`src/rtl/sa_seq_pkg.sv`:
```
// sa_seq_pkg: shared types and constants for the SA batch sequencer.
// Widths of the SA data path and result flag bit positions.
package sa_seq_pkg;

    localparam int TGT_W = 10;
    localparam int X_W   = 8;

    localparam int FLG_TO  = 1;
    localparam int FLG_TOL = 0;

    typedef enum logic [2:0] {
        S_IDLE,
        S_LAUNCH,
        S_WAIT_DONE,
        S_WAIT_LOW,
        S_GAP,
        S_FINISH
    } state_t;

endpackage

```
`src/rtl/sa_tol_check.sv`:
```
// sa_tol_check: flags a search result whose y strays too far from target.
// Uses an 11-bit signed difference so the full 10-bit range is covered.
module sa_tol_check
    import sa_seq_pkg::*;
#(
    parameter int TOL = 4
) (
    input  logic [TGT_W-1:0] y,
    input  logic [TGT_W-1:0] target,
    output logic             out_of_tol
);

    logic signed [TGT_W:0] diff;
    logic        [TGT_W:0] mag;

    // |y - target| compared against the allowed tolerance
    always_comb begin
        diff       = $signed({1'b0, y}) - $signed({1'b0, target});
        mag        = diff[TGT_W] ? $unsigned(-diff) : $unsigned(diff);
        out_of_tol = int'(mag) > TOL;
    end

endmodule

```
`src/rtl/sa_sequencer.sv`:
```
// sa_sequencer: batch initiator for the SA search block.
// Launches one search per table entry, captures x/y and flags errors.
module sa_sequencer
    import sa_seq_pkg::*;
#(
    parameter  int DEPTH   = 8,
    parameter  int GAP     = 2,
    parameter  int TIMEOUT = 64,
    parameter  int TOL     = 4,
    localparam int AW      = $clog2(DEPTH)
) (
    input  logic             clk,
    input  logic             reset,
    input  logic             wr_en,
    input  logic [AW-1:0]    wr_addr,
    input  logic [TGT_W-1:0] wr_data,
    input  logic             run,
    input  logic [4:0]       num,
    output logic             busy,
    output logic             finished,
    output logic [3:0]       err_cnt,
    input  logic [AW-1:0]    rd_addr,
    output logic [X_W-1:0]   rd_x,
    output logic [TGT_W-1:0] rd_y,
    output logic [1:0]       rd_flags,
    output logic [TGT_W-1:0] target,
    output logic             start,
    input  logic             done,
    input  logic [X_W-1:0]   x,
    input  logic [TGT_W-1:0] y
);

    localparam int TW = $clog2(TIMEOUT + 1);
    localparam int GW = $clog2(GAP + 2);

    state_t state_q, state_d;

    logic [AW-1:0]    idx_q;
    logic [4:0]       num_q;
    logic [TW-1:0]    tmr_q;
    logic [GW-1:0]    gcnt_q;
    logic [TGT_W-1:0] tgt_q;
    logic [3:0]       err_q;

    logic [TGT_W-1:0] tbl   [DEPTH];
    logic [X_W-1:0]   res_x [DEPTH];
    logic [TGT_W-1:0] res_y [DEPTH];
    logic [1:0]       res_f [DEPTH];

    logic [4:0] eff_num;
    logic       last;
    logic       tmr_end;
    logic       gap_end;
    logic       oot;
    logic [1:0] new_f;
    logic       go;
    logic       adv;
    logic       cap_ok;
    logic       cap_to;

    assign eff_num = (num > 5'(DEPTH)) ? 5'(DEPTH) : num;
    assign last    = (5'(idx_q) == num_q - 5'd1);
    assign tmr_end = int'(tmr_q) >= TIMEOUT - 1;
    assign gap_end = int'(gcnt_q) >= GAP - 1;

    assign busy     = (state_q != S_IDLE);
    assign finished = (state_q == S_FINISH);
    assign start    = (state_q == S_LAUNCH);
    assign target   = start ? tbl[idx_q] : tgt_q;
    assign err_cnt  = err_q;

    assign rd_x     = res_x[rd_addr];
    assign rd_y     = res_y[rd_addr];
    assign rd_flags = res_f[rd_addr];

    sa_tol_check #(
        .TOL(TOL)
    ) u_tol (
        .y         (y),
        .target    (tgt_q),
        .out_of_tol(oot)
    );

    // flags recorded for the entry being closed this cycle
    always_comb begin
        new_f = '0;
        if (cap_to) begin
            new_f[FLG_TO] = 1'b1;
        end else begin
            new_f[FLG_TOL] = oot;
        end
    end

    // state register
    always_ff @(posedge clk or negedge reset) begin
        if (!reset) begin
            state_q <= S_IDLE;
        end else begin
            state_q <= state_d;
        end
    end

    // next-state decode and per-cycle control strobes
    always_comb begin
        state_d = state_q;
        go      = 1'b0;
        adv     = 1'b0;
        cap_ok  = 1'b0;
        cap_to  = 1'b0;
        unique case (state_q)
            S_IDLE: begin
                if (run) begin
                    if (eff_num != 5'd0) begin
                        go      = 1'b1;
                        state_d = S_LAUNCH;
                    end else begin
                        state_d = S_FINISH;
                    end
                end
            end
            S_LAUNCH: begin
                state_d = S_WAIT_DONE;
            end
            S_WAIT_DONE: begin
                if (done) begin
                    cap_ok  = 1'b1;
                    state_d = S_WAIT_LOW;
                end else if (tmr_end) begin
                    cap_to  = 1'b1;
                    state_d = S_GAP;
                end
            end
            S_WAIT_LOW: begin
                if (!done) begin
                    state_d = S_GAP;
                end
            end
            S_GAP: begin
                if (gap_end) begin
                    if (last) begin
                        state_d = S_FINISH;
                    end else begin
                        adv     = 1'b1;
                        state_d = S_LAUNCH;
                    end
                end
            end
            S_FINISH: begin
                state_d = S_IDLE;
            end
            default: begin
                state_d = S_IDLE;
            end
        endcase
    end

    // batch bookkeeping: index, counters, held target, error count
    always_ff @(posedge clk or negedge reset) begin
        if (!reset) begin
            idx_q  <= '0;
            num_q  <= '0;
            tmr_q  <= '0;
            gcnt_q <= '0;
            tgt_q  <= '0;
            err_q  <= '0;
        end else begin
            if (go) begin
                idx_q <= '0;
                num_q <= eff_num;
                err_q <= '0;
            end else if (adv) begin
                idx_q <= idx_q + 1'b1;
            end
            if (start) begin
                tgt_q <= tbl[idx_q];
            end
            tmr_q  <= (state_q == S_WAIT_DONE) ? tmr_q + 1'b1 : '0;
            gcnt_q <= (state_q == S_GAP) ? gcnt_q + 1'b1 : '0;
            if ((cap_ok || cap_to) && (new_f != 2'b00) && (err_q != 4'hF)) begin
                err_q <= err_q + 4'd1;
            end
        end
    end

    // target table, writable only between batches
    always_ff @(posedge clk or negedge reset) begin
        if (!reset) begin
            for (int i = 0; i < DEPTH; i++) begin
                tbl[i] <= '0;
            end
        end else if (wr_en && (state_q == S_IDLE)) begin
            tbl[wr_addr] <= wr_data;
        end
    end

    // result buffer, one capture per launched search
    always_ff @(posedge clk or negedge reset) begin
        if (!reset) begin
            for (int i = 0; i < DEPTH; i++) begin
                res_x[i] <= '0;
                res_y[i] <= '0;
                res_f[i] <= '0;
            end
        end else if (cap_ok) begin
            res_x[idx_q] <= x;
            res_y[idx_q] <= y;
            res_f[idx_q] <= new_f;
        end else if (cap_to) begin
            res_x[idx_q] <= '0;
            res_y[idx_q] <= '0;
            res_f[idx_q] <= new_f;
        end
    end

endmodule

```
`config.mk`:
```
export PLATFORM = ihp-sg13g2
export DESIGN_NAME = sa_sequencer
export DESIGN_NICKNAME = d
export VERILOG_FILES = /design/src/rtl/sa_seq_pkg.sv /design/src/rtl/sa_tol_check.sv /design/src/rtl/sa_sequencer.sv
export SDC_FILE = /design/constraint.sdc
export NUM_CORES = 1
export LEC_CHECK = 0
export ABC_AREA = 1
export BUFFER_PORTS_ARGS = -buffer_cell sg13g2_buf_2
export CAP_MARGIN = 30
export CELL_PAD_IN_SITES_DETAIL_PLACEMENT = 0
export CELL_PAD_IN_SITES_GLOBAL_PLACEMENT = 1
export CORE_MARGIN = 22
export CORE_UTILIZATION = 40
export CTS_CLUSTER_SIZE = 7
export DETAILED_ROUTE_END_ITERATION = 8
export PLACE_DENSITY_LB_ADDON = 0.1
export SYNTH_ARGS = -nofsm -noshare
export SYNTH_HDL_FRONTEND = slang
export SYNTH_HIERARCHICAL = 1
export SYNTH_SLANG_ARGS = --single-unit
```
`constraint.sdc`:
```
create_clock -name clk -period 1.9 [get_ports clk]
set_input_delay 0.285 -clock clk [delete_from_list [all_inputs] [get_ports clk]]
set_output_delay 0.285 -clock clk [all_outputs]
set_load 0.05 [all_outputs]
```
After elaboration in Yosys (flattened, before gate mapping)
Index checks and enable logic that the tools add are counted.

word-level totals
  bits of input ports = 44
  logic and storage cells = 147
  output and inout port bits = 37
  bits in registers = 274

cells by class
  eq/ne operators = 11
  reduce and logical (&&, ||, !) cells = 14
  multiplexer cells = 60
  add/subtract/negate cells = 7
  bitwise logic cells = 7
  order comparisons = 9

operators with widths
  cell                   count
  $bwmux W80             2
  $mux W80               2
  $mux W64               2
  $and A80 B80 Y80       1
  $not A80 Y80           1
  $mux W10               7
  $and A64 B64 Y64       1
  $bwmux W64             1
  $not A64 Y64           1
  $bmux W10 S3           2
  $demux W10 S3          2
  $mux W16               2
  $mux W3                9
  $bmux W8 S3            1
  $demux W8 S3           1
  $mux W8                3
  $bwmux W16             1
  $pmux W3 S5            1
  $mux W1                13
  $ge A4 B4 Y1 const B   3
  $not A3 Y4             3
  $gt A11 B3 Y1 const B  1
  $mux W11               1
  $neg A11 Y11           1
  other kinds (30)       46

Depth between registers and ports, before layout
Gate-level depths: netlist (run 1).

  depth in word-level cells = 9
  gate-level depth with buffers = 27
  depth with buffers taken out = 27

By module
The synthesis (run 1) kept the hierarchy.

by module, submodules not included
  module        area each (um^2)  seq. area each (um^2)  instances  cells an instance
  sa_sequencer  24,769.6          13,373.9               1          1,593
  sa_tol_check  956.2             0.0                    1          110

Worst setup path before layout (run 1)
No wires, ideal clock.

  path kind = input -> register
  start point = input port y[0]
  end point = register res_f[12] in the netlist's numbering
  setup time = 0.118 ns
  required time = 1.782 ns
  slack = 0.126 ns
  buffers on the path = 1
  stages on the path = 22
  arrival = 1.657 ns
  cell sequence = inv_2 nand2_2 nand2_2 nand2_2 nand2_2 nand2_2 nand2_2 nand3_1 nand2_1 xor2_1 nand3_1 nor2b_2 nand2_1 o21ai_1 nand2_1 nand2_1 nor2_1 nand2_1 nor2b_1 buf_2 nand3_1 nand2_1

between the ends
  longest elaborated chain between the ends = 8

ends and longest elaborated chain
  what                            RTL line                                  text
  start: declaration              sa_sequencer.sv:30                        input logic [TGT_W-1:0] y
  $sub A10 B10 Y11 (*)            sa_tol_check.sv:18                        diff = $signed({1'b0, y}) - $signed({1'b0, target});
  $neg A11 Y11                    sa_tol_check.sv:19                        mag = diff[TGT_W] ? $unsigned(-diff) : $unsigned(diff);
  $mux W11 (*)                    sa_tol_check.sv:19
  $gt A11 B3 Y1 (*)               sa_tol_check.sv:20                        out_of_tol = int'(mag) > TOL;
  net oot                         sa_sequencer.sv:54                        logic oot;
  $mux W1 (*)                     sa_sequencer.sv:87                        if (cap_to) begin
  $bwmux W16 (*)                  sa_sequencer.sv:207, sa_sequencer.sv:211
  $mux W16                        sa_sequencer.sv:208                       end else if (cap_to) begin
  $mux W16 (*)                    sa_sequencer.sv:204                       end else if (cap_ok) begin
  end signal: indexed assignment  sa_sequencer.sv:207                       res_f[idx_q] <= new_f;
  end signal: indexed assignment  sa_sequencer.sv:211                       res_f[idx_q] <= new_f;
  end: declaration                sa_sequencer.sv:48                        logic [1:0] res_f [DEPTH];

The timed path passes the listed nets; every way through them passes the cells marked *. The select of a mux whose other input is x is not followed.
A chain may end at the register's enable or synchronous reset.

Worst setup path after layout (run 1)
  start point = register tgt_q[1]
  end point = register err_q[2] (netlist: err_cnt[2])

between the ends
  longest elaborated chain between the ends = 9
  elaborated cells between the ends (all ways) = 10
  those cells by class = add/sub: 2; order compare: 1; mux: 3; reduce/logical: 4

ends and longest elaborated chain
  what                                           RTL line             text
  start: declaration                             sa_sequencer.sv:42   logic [TGT_W-1:0] tgt_q;
  start signal: assignment                       sa_sequencer.sv:175  tgt_q <= tbl[idx_q];
  $sub A10 B10 Y11 (*)                           sa_tol_check.sv:18
  $neg A11 Y11                                   sa_tol_check.sv:19
  $mux W11 (*)                                   sa_tol_check.sv:19
  $gt A11 B3 Y1 (*)                              sa_tol_check.sv:20
  net oot                                        sa_sequencer.sv:54
  $mux W1 (*)                                    sa_sequencer.sv:87
  $reduce_bool A2 Y1 (*)                         sa_sequencer.sv:179  if ((cap_ok || cap_to) && (new_f != 2'b00) && (err_q != 4'hF)) begin
  $logic_and A1 B1 Y1 (*) (2 in a row)           sa_sequencer.sv:179
  $mux W4 or $reduce_bool A2 Y1 (tied branches)  --
  end signal: assignment                         sa_sequencer.sv:180  err_q <= err_q + 4'd1;
  end: declaration                               sa_sequencer.sv:43   logic [3:0] err_q;

The timed path passes the listed nets; every way through them passes the cells marked *.

==> metrics.md, run 1 <==
| Metric | Value |
|---|---|
| Status | complete, but fails checks |
| Failing checks | setup timing |
| GRT Overall Usage | 0.0926 |
| Grt ovf | 0 |
| Vias/cell | ~6.2 |
| H-tree depth | 3 |
| Sequential Area | between 0.01 and 0.015 sq mm |
| Max_cap viols | 0 |
| Max-slew headroom | 0.845 |
| Most frequent CP cell | nand2_2 |
| Hold Crit Depth | 3 |
| Area grow syn2layout | 16.7% |
| Max clock buf depth | 3 |
| Crit path cell chain | nand2_2 -> nand2_2 -> nand2_2 -> buf_1 -> buf_1 -> xor2_1 -> nand2b_1 -> nor2_2 -> nand3_1 -> nor2b_2 -> nand2_2 -> buf_1 -> o21ai_1 -> nand2_1 -> nand2_2 -> nor2_2 -> nand2_2 -> nand2_2 -> nand2_2 -> buf_2 -> nand3b_1 -> nand2_1 |
| Setup ws final | -0.0552 ns |
| Flop-to-flop setup slack | -0.06 ns |
| Final routed DRC violation total | 0 |
| Metal4 WL | around 1.4 mm |
| Core ar. | ~0.063 sq mm |
| Fmax | slightly above 500 MHz |
| Placed inst area | 0.0274 sq mm |
| Final Util | 0.475 |
| Full die area | between 0.08 and 0.09 sq mm |
| Hold EP | num_q[2] |
| Tap cells | 0 |
| Tcrit/Tclk final | 1.03 |
| Post-Syn Area | 0.0257 sq mm |
| Worst Path Buf+Inv | 4 |
| Synth area leader | dfrbpq_1 |
| Final setup vio count | 11 |
| DP Worst Slack | -0.345 ns |
| Max incr delay on CP | around 0.19 ns |
| FF-to-FF End | err_cnt[2] |
| Final wirelength | 63.3 mm |
| Worst reg2reg startpoint | tgt_q[1] |
| Port Buf Inserts | 80 |
| Max stage delay cell, worst path | dfrbpq_2 |
| Starting Density | 0.407 |
| Antenna Violating Nets Remaining | 0 |
| GPL Wtd Cong | approximately 0.51 |
| CTS buffer count | 48 |
| Routed Metal2 length | 32.8 mm |
| Via count | about 13000 |
| Main synth FF type | dfrbpq_1 |
| Hold crit path type | input pin to flop |
| Critical Path Source Type | flop |
| Hold_buf cts | 0 |
| Post-DR wirelength/cell | 31.1 um |
| Min-delay src | num[2] |
| Peak VDD IR | approximately 21000 uV |
| Register area share after synthesis | 0.520 |
| I/O pin cnt | 81 |
| Dpl hpwl | just under 50 mm |
| CTS Sinks | 273 |
| Avg Cell Area, Syn | 15.1 sq um |
| Pwr/cell area | between 600 and 700 mW/mm^2 |
| Worst-Margin Slew | approximately 0.39 ns |
| Final hold slack | roughly 0.18 ns |
| Final hold violation count | 0 |
| Fin area | between 0.03 and 0.04 sq mm |
| Die Wd | about 300 um |
| Worst Path Arrival | 2.15 ns |
| Pleak | 2230 nW |
| Post-synth top area share | 0.520 |
| Mapped Cells | 1703 |
| Crit. End Element | flop |
| Most common cell after layout, fill and taps aside | o21ai_1 |
| Max Fanout on Critical Path | 3 |
| Initial DRC count | 590 |
| CTS tree | built |
| # diodes | 0 |
| Site Rows | 66 |
| Clock Skew | ~0.0086 ns |
| DR WL Metal3 | around 29 mm |
| Max-fanout violation count | 0 |
| First-pass GRT wire length | roughly 95 mm |
| Critical path required time | 2.09 ns |
| Final net count | just over 2000 |
| Share of cells above drive strength 1 | 0.148 |
| Post-Syn Nets | ~1700 |
| Max Slew Vio Count | 0 |
| Final min period | 1.96 ns |
| Layout fillers | between 3000 and 4000 |
| Top cells by area, synth | dfrbpq_1 (52%), o21ai_1 (14%), nand2_1 (11%) |
| Netlist cell types | 32 |
| Clk slew on worst S/H paths | around 0.030 ns |
| Largest net degree at the start of global routing | 9 |
| Type of the worst setup path | flop to flop |
| Root buffer cell | buf_8 |
| RSZ-0062 raised after global routing | yes |
| Synth warn | 4 |
| R2R depth | 22 |
| Most frequent cells in the layout | o21ai_1 (403), nand2_1 (387), dfrbpq_1 (268), buf_1 (236), inv_1 (160) |
| Initial antenna violation count | 0 |
| Clock latency on the worst-skew pair | slightly above 0.3 ns |
| Multi-input gate area | between 0.009 and 0.01 sq mm |
| Die H | 298 um |
| First drt pass iteration count | 4 |
| Vias in the first global route | approximately 13000 |
| Delay-heaviest family, CP | simple AND/OR/NAND/NOR gates |
| #FFs+latches synth | approximately 270 |
## worst min-delay path, cell delays in order
cell and delay [ns]:
buf_2 0.06, inv_1 0.04, o21ai_1 0.06
## sequential cells by signal (all words and copies together), names as in the netlist, 4 cells and up
register	flops
err_cnt	4
num_q	4
res_f	16
res_x	64
res_y	80
tbl	80
tgt_q	10
tmr_q	7
## worst max-delay path by stage
| stage | start | end | slack [ns] | depth (start not counted) |
|---|---|---|---|---|
| 2_1_floorplan | y[0] | res_f[12] | 0.13 | 22 |
| 3_3_place_gp | y[1] | res_f[6] | -0.31 | 23 |
| 3_5_place_dp | y[1] | err_cnt[2] | -0.35 | 27 |
| 4_1_cts | tgt_q[1] | err_cnt[2] | -0.03 | 23 |
| 5_1_grt | tgt_q[1] | err_cnt[2] | -0.23 | 23 |
| 6_report | tgt_q[1] | err_cnt[2] | -0.06 | 22 |
## logic make-up after synthesis
logic type             Yosys count  synth area share
XOR/XNOR                        18            0.0102
flip-flops                     273             0.520
multiplexers                     7           0.00494
buffers and inverters          310            0.0997
AND/OR/NAND/NOR                546             0.167
AO/OA/AOI/OAI                  549             0.199
## per-stage QoR
| step | std cells | power, mW | setup TNS, ns |
|---|---|---|---|
| after global placement | 1950 | 13.6 | -3.65 |
| after detailed placement | 1950 | 13.6 | -3.86 |
| after CTS | 2017 | 19.0 | -0.0582 |
| after global routing | 2033 | 19.9 | -2.24 |
| final | 2033 | 19.1 | -0.326 |
| after floorplan | 1703 | 12.4 | 0 |
## layer usage
| metal | global-route usage | share of wire | vias to the layer above |
|---|---|---|---|
| Metal2 | 0.221 | 0.52 | 5853 |
| Metal4 | 0.00266 | 0.022 | 6 |
| Metal1 | - | - | 6516 |
| Metal5 | 0 | 0.0011 | - |
| Metal3 | 0.154 | 0.46 | 222 |
## layout make-up
class | instances | share of cell area
Sequential cell | 273 | 0.446
Clock buffer | 49 | 0.0675
Multi-Input combinational cell | 1120 | 0.330
Timing Repair Buffer | 399 | 0.120
Inverter | 192 | 0.0372
## cell usage after synthesis, types with 3 or more instances
master      n
o21ai_1   403
nand2_1   398
dfrbpq_1  273
inv_1     166
a21oi_1    78
a22oi_1    65
buf_1      59
nor2_1     36
nand3_1    28
buf_2      24
inv_2      23
buf_8      17
nor3_1     15
nor2b_1    14
buf_4      13
nand2_2    13
nand2b_1   13
nand4_1    12
xnor2_1    12
mux2_1      7
nor3_2      6
xor2_1      6
buf_16      5
nor2_2      4
inv_4       3
## where the power goes
group          internal (mW)  switching [mW]
sequential              9.55           0.438
clock                   3.39            1.77
combinational           1.53            2.40
total                   14.5            4.60
## repair_timing
item                                    in CTS  in global routing
pin swaps                                   14                 12
setup buffers                               18                 18
endpoints found under the setup margin      22                 30
resized for setup                           35                 32
(Power assumes the default switching activity.)
==> run 2: changes to the inputs <==
Settings changed: ABC_AREA 1 to not set.
==> metrics.md, run 2 <==
| Metric | Value |
|---|---|
| FF-to-FF End | err_cnt[2] (unchanged) |
| Most frequent cells in the layout | dfrbpq_1 (269), buf_1 (237), o21ai_1 (214), nand2_1 (194), mux2_1 (122) (was o21ai_1 (403), nand2_1 (387), dfrbpq_1 (268), buf_1 (236), inv_1 (160)) |
| Area grow syn2layout | 19.2% (was 16.7%) |
| Port Buf Inserts | 80 (unchanged) |
| Routing usage on Metal3 | 0.137 (was 0.154) |
| Max Fanout on Critical Path | 6 (was 3) |
| Most Used Layer, Global Route | Metal2 (unchanged) |
| Grt Metal2 use | 0.204 (was 0.221) |
| GPL Wtd Cong | 0.492 (was 0.511) |
| Final routed DRC violation total | 0 (unchanged) |
| Synth area leader | dfrbpq_1 (unchanged) |
| Final wirelength | 55.4 mm (was 63.3 mm) |
| Via count | 10600 (was 12600) |
| Switching Fraction | 0.236 (was 0.241) |
| Final hold violation count | 0 (unchanged) |
| Status | complete, but fails checks (unchanged) |
| Hold EP | num_q[0] (was num_q[2]) |
| Multi-input gate area | 0.0104 sq mm (was 0.00991 sq mm) |
| # diodes | 0 (unchanged) |
| Clk slew on worst S/H paths | 0.03 ns (about the same) |
| Worst-Margin Slew | 0.585 ns (was 0.389 ns) |
| Clk pwr share | 0.251 (was 0.271) |
| Int Pwr | 15.8 mW (was 14.5 mW) |
| Most common cell after layout, fill and taps aside | dfrbpq_1 (was o21ai_1) |
| CTS tree | built (unchanged) |
| Mapped Cells | 1264 (was 1703) |
| Main synth FF type | dfrbpq_1 (unchanged) |
| Root buffer cell | buf_8 (unchanged) |
| Combinational fraction of design power | 0.230 (was 0.206) |
| Failing checks | setup timing (unchanged) |
| Metal4 WL | 410 um (was 1.42 mm) |
| Max_cap viols | 0 (unchanged) |
| Final net count | 1660 (was 2078) |
| Max clock buf depth | 3 (unchanged) |
| Critical path required time | 2.09 ns (about the same) |
| Top cells by area, synth | dfrbpq_1 (54%), mux2_1 (8.9%), o21ai_1 (7.8%) (was dfrbpq_1 (52%), o21ai_1 (14%), nand2_1 (11%)) |
| GR Util Metal4 | 0 (was 0.00266) |
| Min-delay src | num[0] (was num[2]) |
| Crit path launch | tgt_q[1] (unchanged) |
| Initial antenna violation count | 0 (unchanged) |
| Post-Syn Area | 0.0249 sq mm (was 0.0257 sq mm) |
| Register area share after synthesis | 0.538 (was 0.520) |
| Max-slew headroom | 0.767 (was 0.845) |
| Post-Syn Nets | 1308 (was 1747) |
| Flop-to-flop setup slack | -0.37 ns (was -0.06 ns) |
| Starting Density | 0.406 (was 0.407) |
| Clock Skew | 0.00939 ns (was 0.00861 ns) |
| Worst reg2reg startpoint | tgt_q[1] (unchanged) |
| #FFs+latches synth | 273 (unchanged) |
| Layout fillers | 3522 (was 3866) |
| Peak VDD IR | 13000 uV (was 20900 uV) |
| Pleak | 2170 nW (was 2230 nW) |
| Grt ovf | 0 (unchanged) |
| Most frequent cell after synthesis | dfrbpq_1 (was o21ai_1) |
| Share of cells above drive strength 1 | 0.173 (was 0.148) |
| Core ar. | 0.0612 sq mm (was 0.0632 sq mm) |
| Max-fanout violation count | 0 (unchanged) |
| Total power | 20.6 mW (was 19.1 mW) |
| DR WL Metal3 | 25.2 mm (was 29.0 mm) |
| First-pass GRT wire length | 82.4 mm (was 94.6 mm) |
| CTS buffer count | 48 (unchanged) |
| Fmax | 440 MHz (was 511 MHz) |
| Die H | 293 um (was 298 um) |
| Net Sw Power | 4.87 mW (was 4.60 mW) |
| Setup ws final | -0.372 ns (was -0.0552 ns) |
| Avg Cell Area, Syn | 19.7 sq um (was 15.1 sq um) |
| RSZ-0062 raised after global routing | yes (unchanged) |
| Vias/cell | 6.55 (was 6.20) |
| Post-synth top area share | 0.538 (was 0.520) |
| Dpl hpwl | 41.7 mm (was 48.3 mm) |
| Reg power frac | 0.520 (was 0.524) |
| Fin area | 0.0296 sq mm (was 0.0300 sq mm) |
| Post-DR wirelength/cell | 34.3 um (was 31.1 um) |
| First drt pass iteration count | 4 (unchanged) |
| Type of the worst setup path | flop to flop (unchanged) |
| I/O pin cnt | 81 (unchanged) |
| Max Slew Vio Count | 0 (unchanged) |
| Netlist cell types | 37 (was 32) |
| Antenna Violating Nets Remaining | 0 (unchanged) |
| Final min period | 2.27 ns (was 1.96 ns) |
| Largest net degree at the start of global routing | 9 (unchanged) |
| Placed inst area | 0.0267 sq mm (was 0.0274 sq mm) |
| GRT Overall Usage | 0.0835 (was 0.0926) |
| Die Wd | 293 um (was 298 um) |
| Hold crit path type | input pin to flop (unchanged) |
| Regs by FF count | res_y: 80 flops, tbl: 80 flops, res_x: 64 flops (unchanged) |
| Crit. End Element | flop (unchanged) |
| R2R depth | 18 (was 22) |
| Sequential Area | 0.0134 sq mm (about the same) |
| Routed Metal2 length | 29.8 mm (was 32.8 mm) |
| Clock latency on the worst-skew pair | 0.31 ns (about the same) |
| Full die area | 0.0860 sq mm (was 0.0886 sq mm) |
| Initial DRC count | 429 (was 590) |
| Synth warn | 4 (unchanged) |
| Site Rows | 65 (was 66) |
| Vias in the first global route | 11100 (was 12900) |
| Tcrit/Tclk final | 1.20 (was 1.03) |
| Worst Path Arrival | 2.46 ns (was 2.15 ns) |
| CTS Sinks | 273 (unchanged) |
| Pwr/cell area | 697 mW/mm^2 (was 635 mW/mm^2) |
| H-tree depth | 3 (unchanged) |
| Tap cells | 0 (unchanged) |
| Hold Crit Depth | 3 (unchanged) |
| Commonest cells post-synth | dfrbpq_1 (273), o21ai_1 (214), nand2_1 (196) (was o21ai_1 (403), nand2_1 (398), dfrbpq_1 (273)) |
| Final setup vio count | 13 (was 11) |
| Critical Path Source Type | flop (unchanged) |
-- run 2: cell types whose count changed in the layout (fill, tap and decap cells not counted), moves of 9 or more --
cell | before | now
inv_1 | 160 | 24
nor2_1 | 32 | 52
mux4_1 | 0 | 44
a21oi_1 | 74 | 21
inv_2 | 28 | 4
nand3_1 | 28 | 16
and2_1 | 0 | 10
nor3_1 | 12 | 21
o21ai_1 | 403 | 214
a221oi_1 | 2 | 19
a22oi_1 | 65 | 14
mux2_1 | 6 | 122
nand2_1 | 387 | 194
-- run 2: cells by family (layout without fill, tap and decap cells) --
group / after synthesis / in the layout / share of synthesized area
mux: 166 / 166 / 0.156
flops: 273 / 273 / 0.538
buf+inv: 122 / 473 / 0.0482
simple gates: 402 / 402 / 0.137
xor+xnor: 19 / 19 / 0.0111
compound gates: 282 / 282 / 0.109
-- run 2: metal layers --
metal,part of all wire,vias to the layer above
Metal1,-,5422
Metal2,0.54,5060
Metal3,0.45,100
Metal4,0.0074,0
Metal5,0,-
-- run 2: worst max-delay path: stages (launching register included) --
cell and delay [ns]:
dfrbpq_2 0.19, nand2b_2 0.11, a221oi_1 0.19, buf_2 0.15
nor4_2 0.04, a221oi_1 0.09, buf_2 0.13, nand4_1 0.12
and4_1 0.13, xor2_1 0.12, mux2_1 0.19, nor2_2 0.05
o21ai_1 0.08, buf_2 0.11, nor2b_2 0.06, nor3_2 0.03
o21ai_1 0.05, buf_4 0.14, mux2_1 0.16
-- run 2: area by class of cell --
class	instances	area share
inverters	28	0.00539
repair buffers	396	0.124
flip-flops and latches	273	0.452
clock buffers	49	0.0684
multi-input cells	869	0.351
-- run 2: power by group through the flow --
stage          clock (mW)  combinational, mW  sequential, mW
6_report             5.17               4.74            10.7
5_1_grt              5.40               5.19            10.9
4_1_cts              5.20               4.40            10.7
3_5_place_dp            0               4.19            10.8
3_3_place_gp            0               4.16            10.8
2_1_floorplan           0               2.97            10.6
-- run 2: what timing repair did --
item,in CTS,in global routing
resized for setup,22,47
hold endpoints to repair,0,0
hold buffers,0,0
pin swaps,17,35
setup buffers,39,26
setup endpoints to repair,22,25
-- run 2: worst max path at each step --
| stage | endpoint | slack (ns) | cells after the start |
|---|---|---|---|
| 2_1_floorplan | err_cnt[0] | -0.39 | 16 |
| 3_3_place_gp | err_cnt[0] | -0.49 | 19 |
| 3_5_place_dp | err_cnt[0] | -0.52 | 19 |
| 4_1_cts | err_cnt[0] | -0.38 | 19 |
| 5_1_grt | res_f[14] | -0.53 | 16 |
| 6_report | err_cnt[2] | -0.37 | 18 |
-- run 2: stage by stage --
stage	util	worst slack [ns]	hold WS (ns)	setup TNS (ns)	std cells
2_1_floorplan	-	-0.386	0.258	-2.76	1264
3_3_place_gp	0.436	-0.486	0.269	-4.65	1506
3_5_place_dp	0.436	-0.524	0.275	-5.06	1507
4_1_cts	0.476	-0.379	0.119	-3.61	1595
5_1_grt	0.484	-0.526	0.113	-6.44	1615
6_report	0.484	-0.372	0.153	-3.90	1615
==> run 3: changes to the inputs <==
==> constraint.sdc (replaced) <==
create_clock -name clk -period 2.3 [get_ports clk]
set_input_delay 0.575 -clock clk [delete_from_list [all_inputs] [get_ports clk]]
set_output_delay 0.575 -clock clk [all_outputs]
set_load 0.05 [all_outputs]
==> metrics.md, run 3 (synthesis gave the netlist of run 2 again) <==
| Metric | Value |
|---|---|
| R2R depth | 19 (was 18) |
| Final wirelength | 54.0 mm (was 55.4 mm) |
| Max stage delay cell, worst path | a221oi_1 (was dfrbpq_2) |
| Most frequent CP cell | o21ai_1 (was buf_2) |
| Multi-input gate area | 0.0104 sq mm (about the same) |
| Root buffer cell | buf_8 (unchanged) |
| Layout fillers | 3548 (was 3522) |
| Pwr/cell area | 574 mW/mm^2 (was 697 mW/mm^2) |
| First drt pass iteration count | 4 (unchanged) |
| Critical path required time | 2.49 ns (was 2.09 ns) |
| Max Slew Vio Count | 0 (unchanged) |
| Delay-heaviest family, CP | compound AO/OA/AOI/OAI gates (was simple AND/OR/NAND/NOR gates) |
| Largest net degree at the start of global routing | 9 (unchanged) |
| Crit path cell chain | buf_16 -> nor2b_2 -> a221oi_1 -> buf_2 -> buf_1 -> o21ai_1 -> and3_1 -> nor4_2 -> o21ai_1 -> buf_1 -> nand2_2 -> nand4_1 -> o21ai_1 -> o21ai_1 -> buf_2 -> nor2b_2 -> nor3_2 -> o21ai_1 -> buf_4 -> mux2_1 (was nand2b_2 -> a221oi_1 -> buf_2 -> nor4_2 -> a221oi_1 -> buf_2 -> nand4_1 -> and4_1 -> xor2_1 -> mux2_1 -> nor2_2 -> o21ai_1 -> buf_2 -> nor2b_2 -> nor3_2 -> o21ai_1 -> buf_4 -> mux2_1) |
| Peak VDD IR | 9690 uV (was 13000 uV) |
| Core ar. | 0.0612 sq mm (unchanged) |
| Max_cap viols | 0 (unchanged) |
| Worst Setup EP | err_cnt[2] (unchanged) |
| Post-DR wirelength/cell | 34.5 um (was 34.3 um) |
| Initial antenna violation count | 0 (unchanged) |
| Clk slew on worst S/H paths | 0.02 ns (was 0.03 ns) |
| Metal4 WL | 344 um (was 410 um) |
| Max Fanout on Critical Path | 6 (unchanged) |
| Type of the worst setup path | input pin to flop (was flop to flop) |
| Hold_buf cts | 0 (unchanged) |
| Area grow syn2layout | 17.1% (was 19.2%) |
| Status | complete, but fails checks (unchanged) |
| Setup TNS | -0.811 ns (was -3.90 ns) |
| Worst reg2reg startpoint | tgt_q[1] (unchanged) |
| Fin area | 0.0291 sq mm (was 0.0296 sq mm) |
| H-tree depth | 3 (unchanged) |
| Routed Metal2 length | 28.2 mm (was 29.8 mm) |
| Fmax | 408 MHz |
| Share of cells above drive strength 1 | 0.170 (was 0.173) |
| Site Rows | 65 (unchanged) |
| Hold crit path type | flop to flop (was input pin to flop) |
| Vias/cell | 6.60 (was 6.55) |
| Dpl hpwl | 40.6 mm (was 41.7 mm) |
| Die H | 293 um (unchanged) |
| Grt ovf | 0 (unchanged) |
| Antenna Violating Nets Remaining | 0 (unchanged) |
| Critical Path Source Type | input pin (was flop) |
| Tcrit/Tclk final | 1.07 |
| Most common cell after layout, fill and taps aside | dfrbpq_1 (unchanged) |
| Starting Density | 0.406 (unchanged) |
| Failing checks | setup timing (unchanged) |
| Clock latency on the worst-skew pair | 0.31 ns (about the same) |
| Max incr delay on CP | 0.22 ns (was 0.19 ns) |
| Sequential Area | 0.0134 sq mm (about the same) |
| Crit path launch | y[0] (was tgt_q[1]) |
| GPL Wtd Cong | 0.492 (about the same) |
| Clock Skew | 0.00751 ns (was 0.00939 ns) |
| I/O pin cnt | 81 (unchanged) |
| DR WL Metal3 | 25.4 mm (was 25.2 mm) |
| Most frequent cells in the layout | dfrbpq_1 (268), o21ai_1 (214), buf_1 (201), nand2_1 (194), mux2_1 (122) (was dfrbpq_1 (269), buf_1 (237), o21ai_1 (214), nand2_1 (194), mux2_1 (122)) |
| Regs by FF count | res_y: 80 flops, tbl: 80 flops, res_x: 64 flops (unchanged) |
| Max-slew headroom | 0.688 (was 0.767) |
| First-pass GRT wire length | 81.5 mm (was 82.4 mm) |
| Crit. End Element | flop (unchanged) |
| Flop-to-flop setup slack | -0.10 ns (was -0.37 ns) |
| GRT Overall Usage | 0.0822 (was 0.0835) |
| Final setup vio count | 11 (was 13) |
| FF-to-FF End | err_cnt[2] (unchanged) |
| Vias in the first global route | 11100 (about the same) |
| Final hold violation count | 0 (unchanged) |
| Final net count | 1613 (was 1660) |
| Pleak | 2190 nW (was 2170 nW) |
| Worst Path Buf+Inv | 6 (was 4) |
| Tap cells | 0 (unchanged) |
| Worst Path Arrival | 2.64 ns (was 2.46 ns) |
| Final min period | between 2 and 2.5 ns |
| # diodes | 0 (unchanged) |
| Placed inst area | 0.0264 sq mm (was 0.0267 sq mm) |
| Port Buf Inserts | 80 (unchanged) |
| RSZ-0062 raised after global routing | yes (unchanged) |
| Die Wd | 293 um (unchanged) |
| Crit path depth | 20 (was 18) |
| Final routed DRC violation total | 0 (unchanged) |
| CTS Sinks | 273 (unchanged) |
| Final Util | 0.475 (was 0.484) |
| Max-fanout violation count | 0 (unchanged) |
| Initial DRC count | 432 (was 429) |
| Full die area | 0.0860 sq mm (unchanged) |
| Top sig layer | Metal5 (was Metal4) |
| Via count | 10400 (was 10600) |
| CTS tree | built (unchanged) |
| Worst-Margin Slew | 0.782 ns (was 0.585 ns) |
| Setup ws final | -0.153 ns (was -0.372 ns) |
| Max clock buf depth | 3 (unchanged) |
| CTS buffer count | 48 (unchanged) |
## run 3: where the power goes
| part | switching (mW) | internal, mW | total (mW) |
|---|---|---|---|
| Clock | 1.44 | 2.80 | 4.25 |
| Sequential | 0.516 | 8.34 | 8.86 |
| Combinational | 1.94 | 1.65 | 3.59 |
| Total | 3.90 | 12.8 | 16.7 |
## run 3: what timing repair did
item | 4_1_cts | 5_1_grt
pin swaps | 20 | 25
setup buffers | 29 | 21
resized for setup | 22 | 26
setup endpoints to repair | 14 | 23
## run 3: area by class of cell
| type | instances | share of cell area |
|---|---|---|
| Clock buffer | 49 | 0.0696 |
| Sequential cell | 273 | 0.460 |
| Timing Repair Buffer | 349 | 0.108 |
| Inverter | 28 | 0.00555 |
| Multi-Input combinational cell | 869 | 0.357 |
## run 3: stage by stage
step / hold WS, ns / total power, mW / setup WS [ns] / cells
after floorplan: 0.258 / 11.2 / -0.276 / 1264
after global placement: 0.268 / 12.2 / -0.491 / 1474
after detailed placement: 0.275 / 12.3 / -0.538 / 1474
after CTS: 0.280 / 16.7 / -0.111 / 1552
after global routing: 0.290 / 17.4 / -0.321 / 1568
final: 0.278 / 16.7 / -0.153 / 1568
## run 3: worst reg2reg max path: stages (launching register included)
cell and delay (ns):
dfrbpq_2 0.20, nand2b_2 0.12, a221oi_1 0.21, buf_2 0.16
buf_1 0.08, o21ai_1 0.09, and3_1 0.12, nor4_2 0.18
o21ai_1 0.14, buf_1 0.10, nand2_2 0.03, nand4_1 0.10
o21ai_1 0.06, o21ai_1 0.13, buf_2 0.12, nor2b_2 0.05
nor3_2 0.03, o21ai_1 0.06, buf_4 0.15, mux2_1 0.16
## run 3: metal layers
metal,vias up,global-route usage
Metal5,-,0
Metal4,2,0
Metal3,82,0.140
Metal2,4939,0.195
Metal1,5328,-
## run 3: worst min path at each step
stage,start,endpoint,slack [ns],cells after the start
floorplan,gcnt_q[0],gcnt_q[0],0.26,1
global placement,gcnt_q[0],gcnt_q[0],0.27,1
detailed placement,gcnt_q[0],gcnt_q[0],0.28,1
CTS,gcnt_q[0],gcnt_q[0],0.28,1
global route,res_y[58],res_y[58],0.29,2
finish,gcnt_q[0],gcnt_q[0],0.28,1
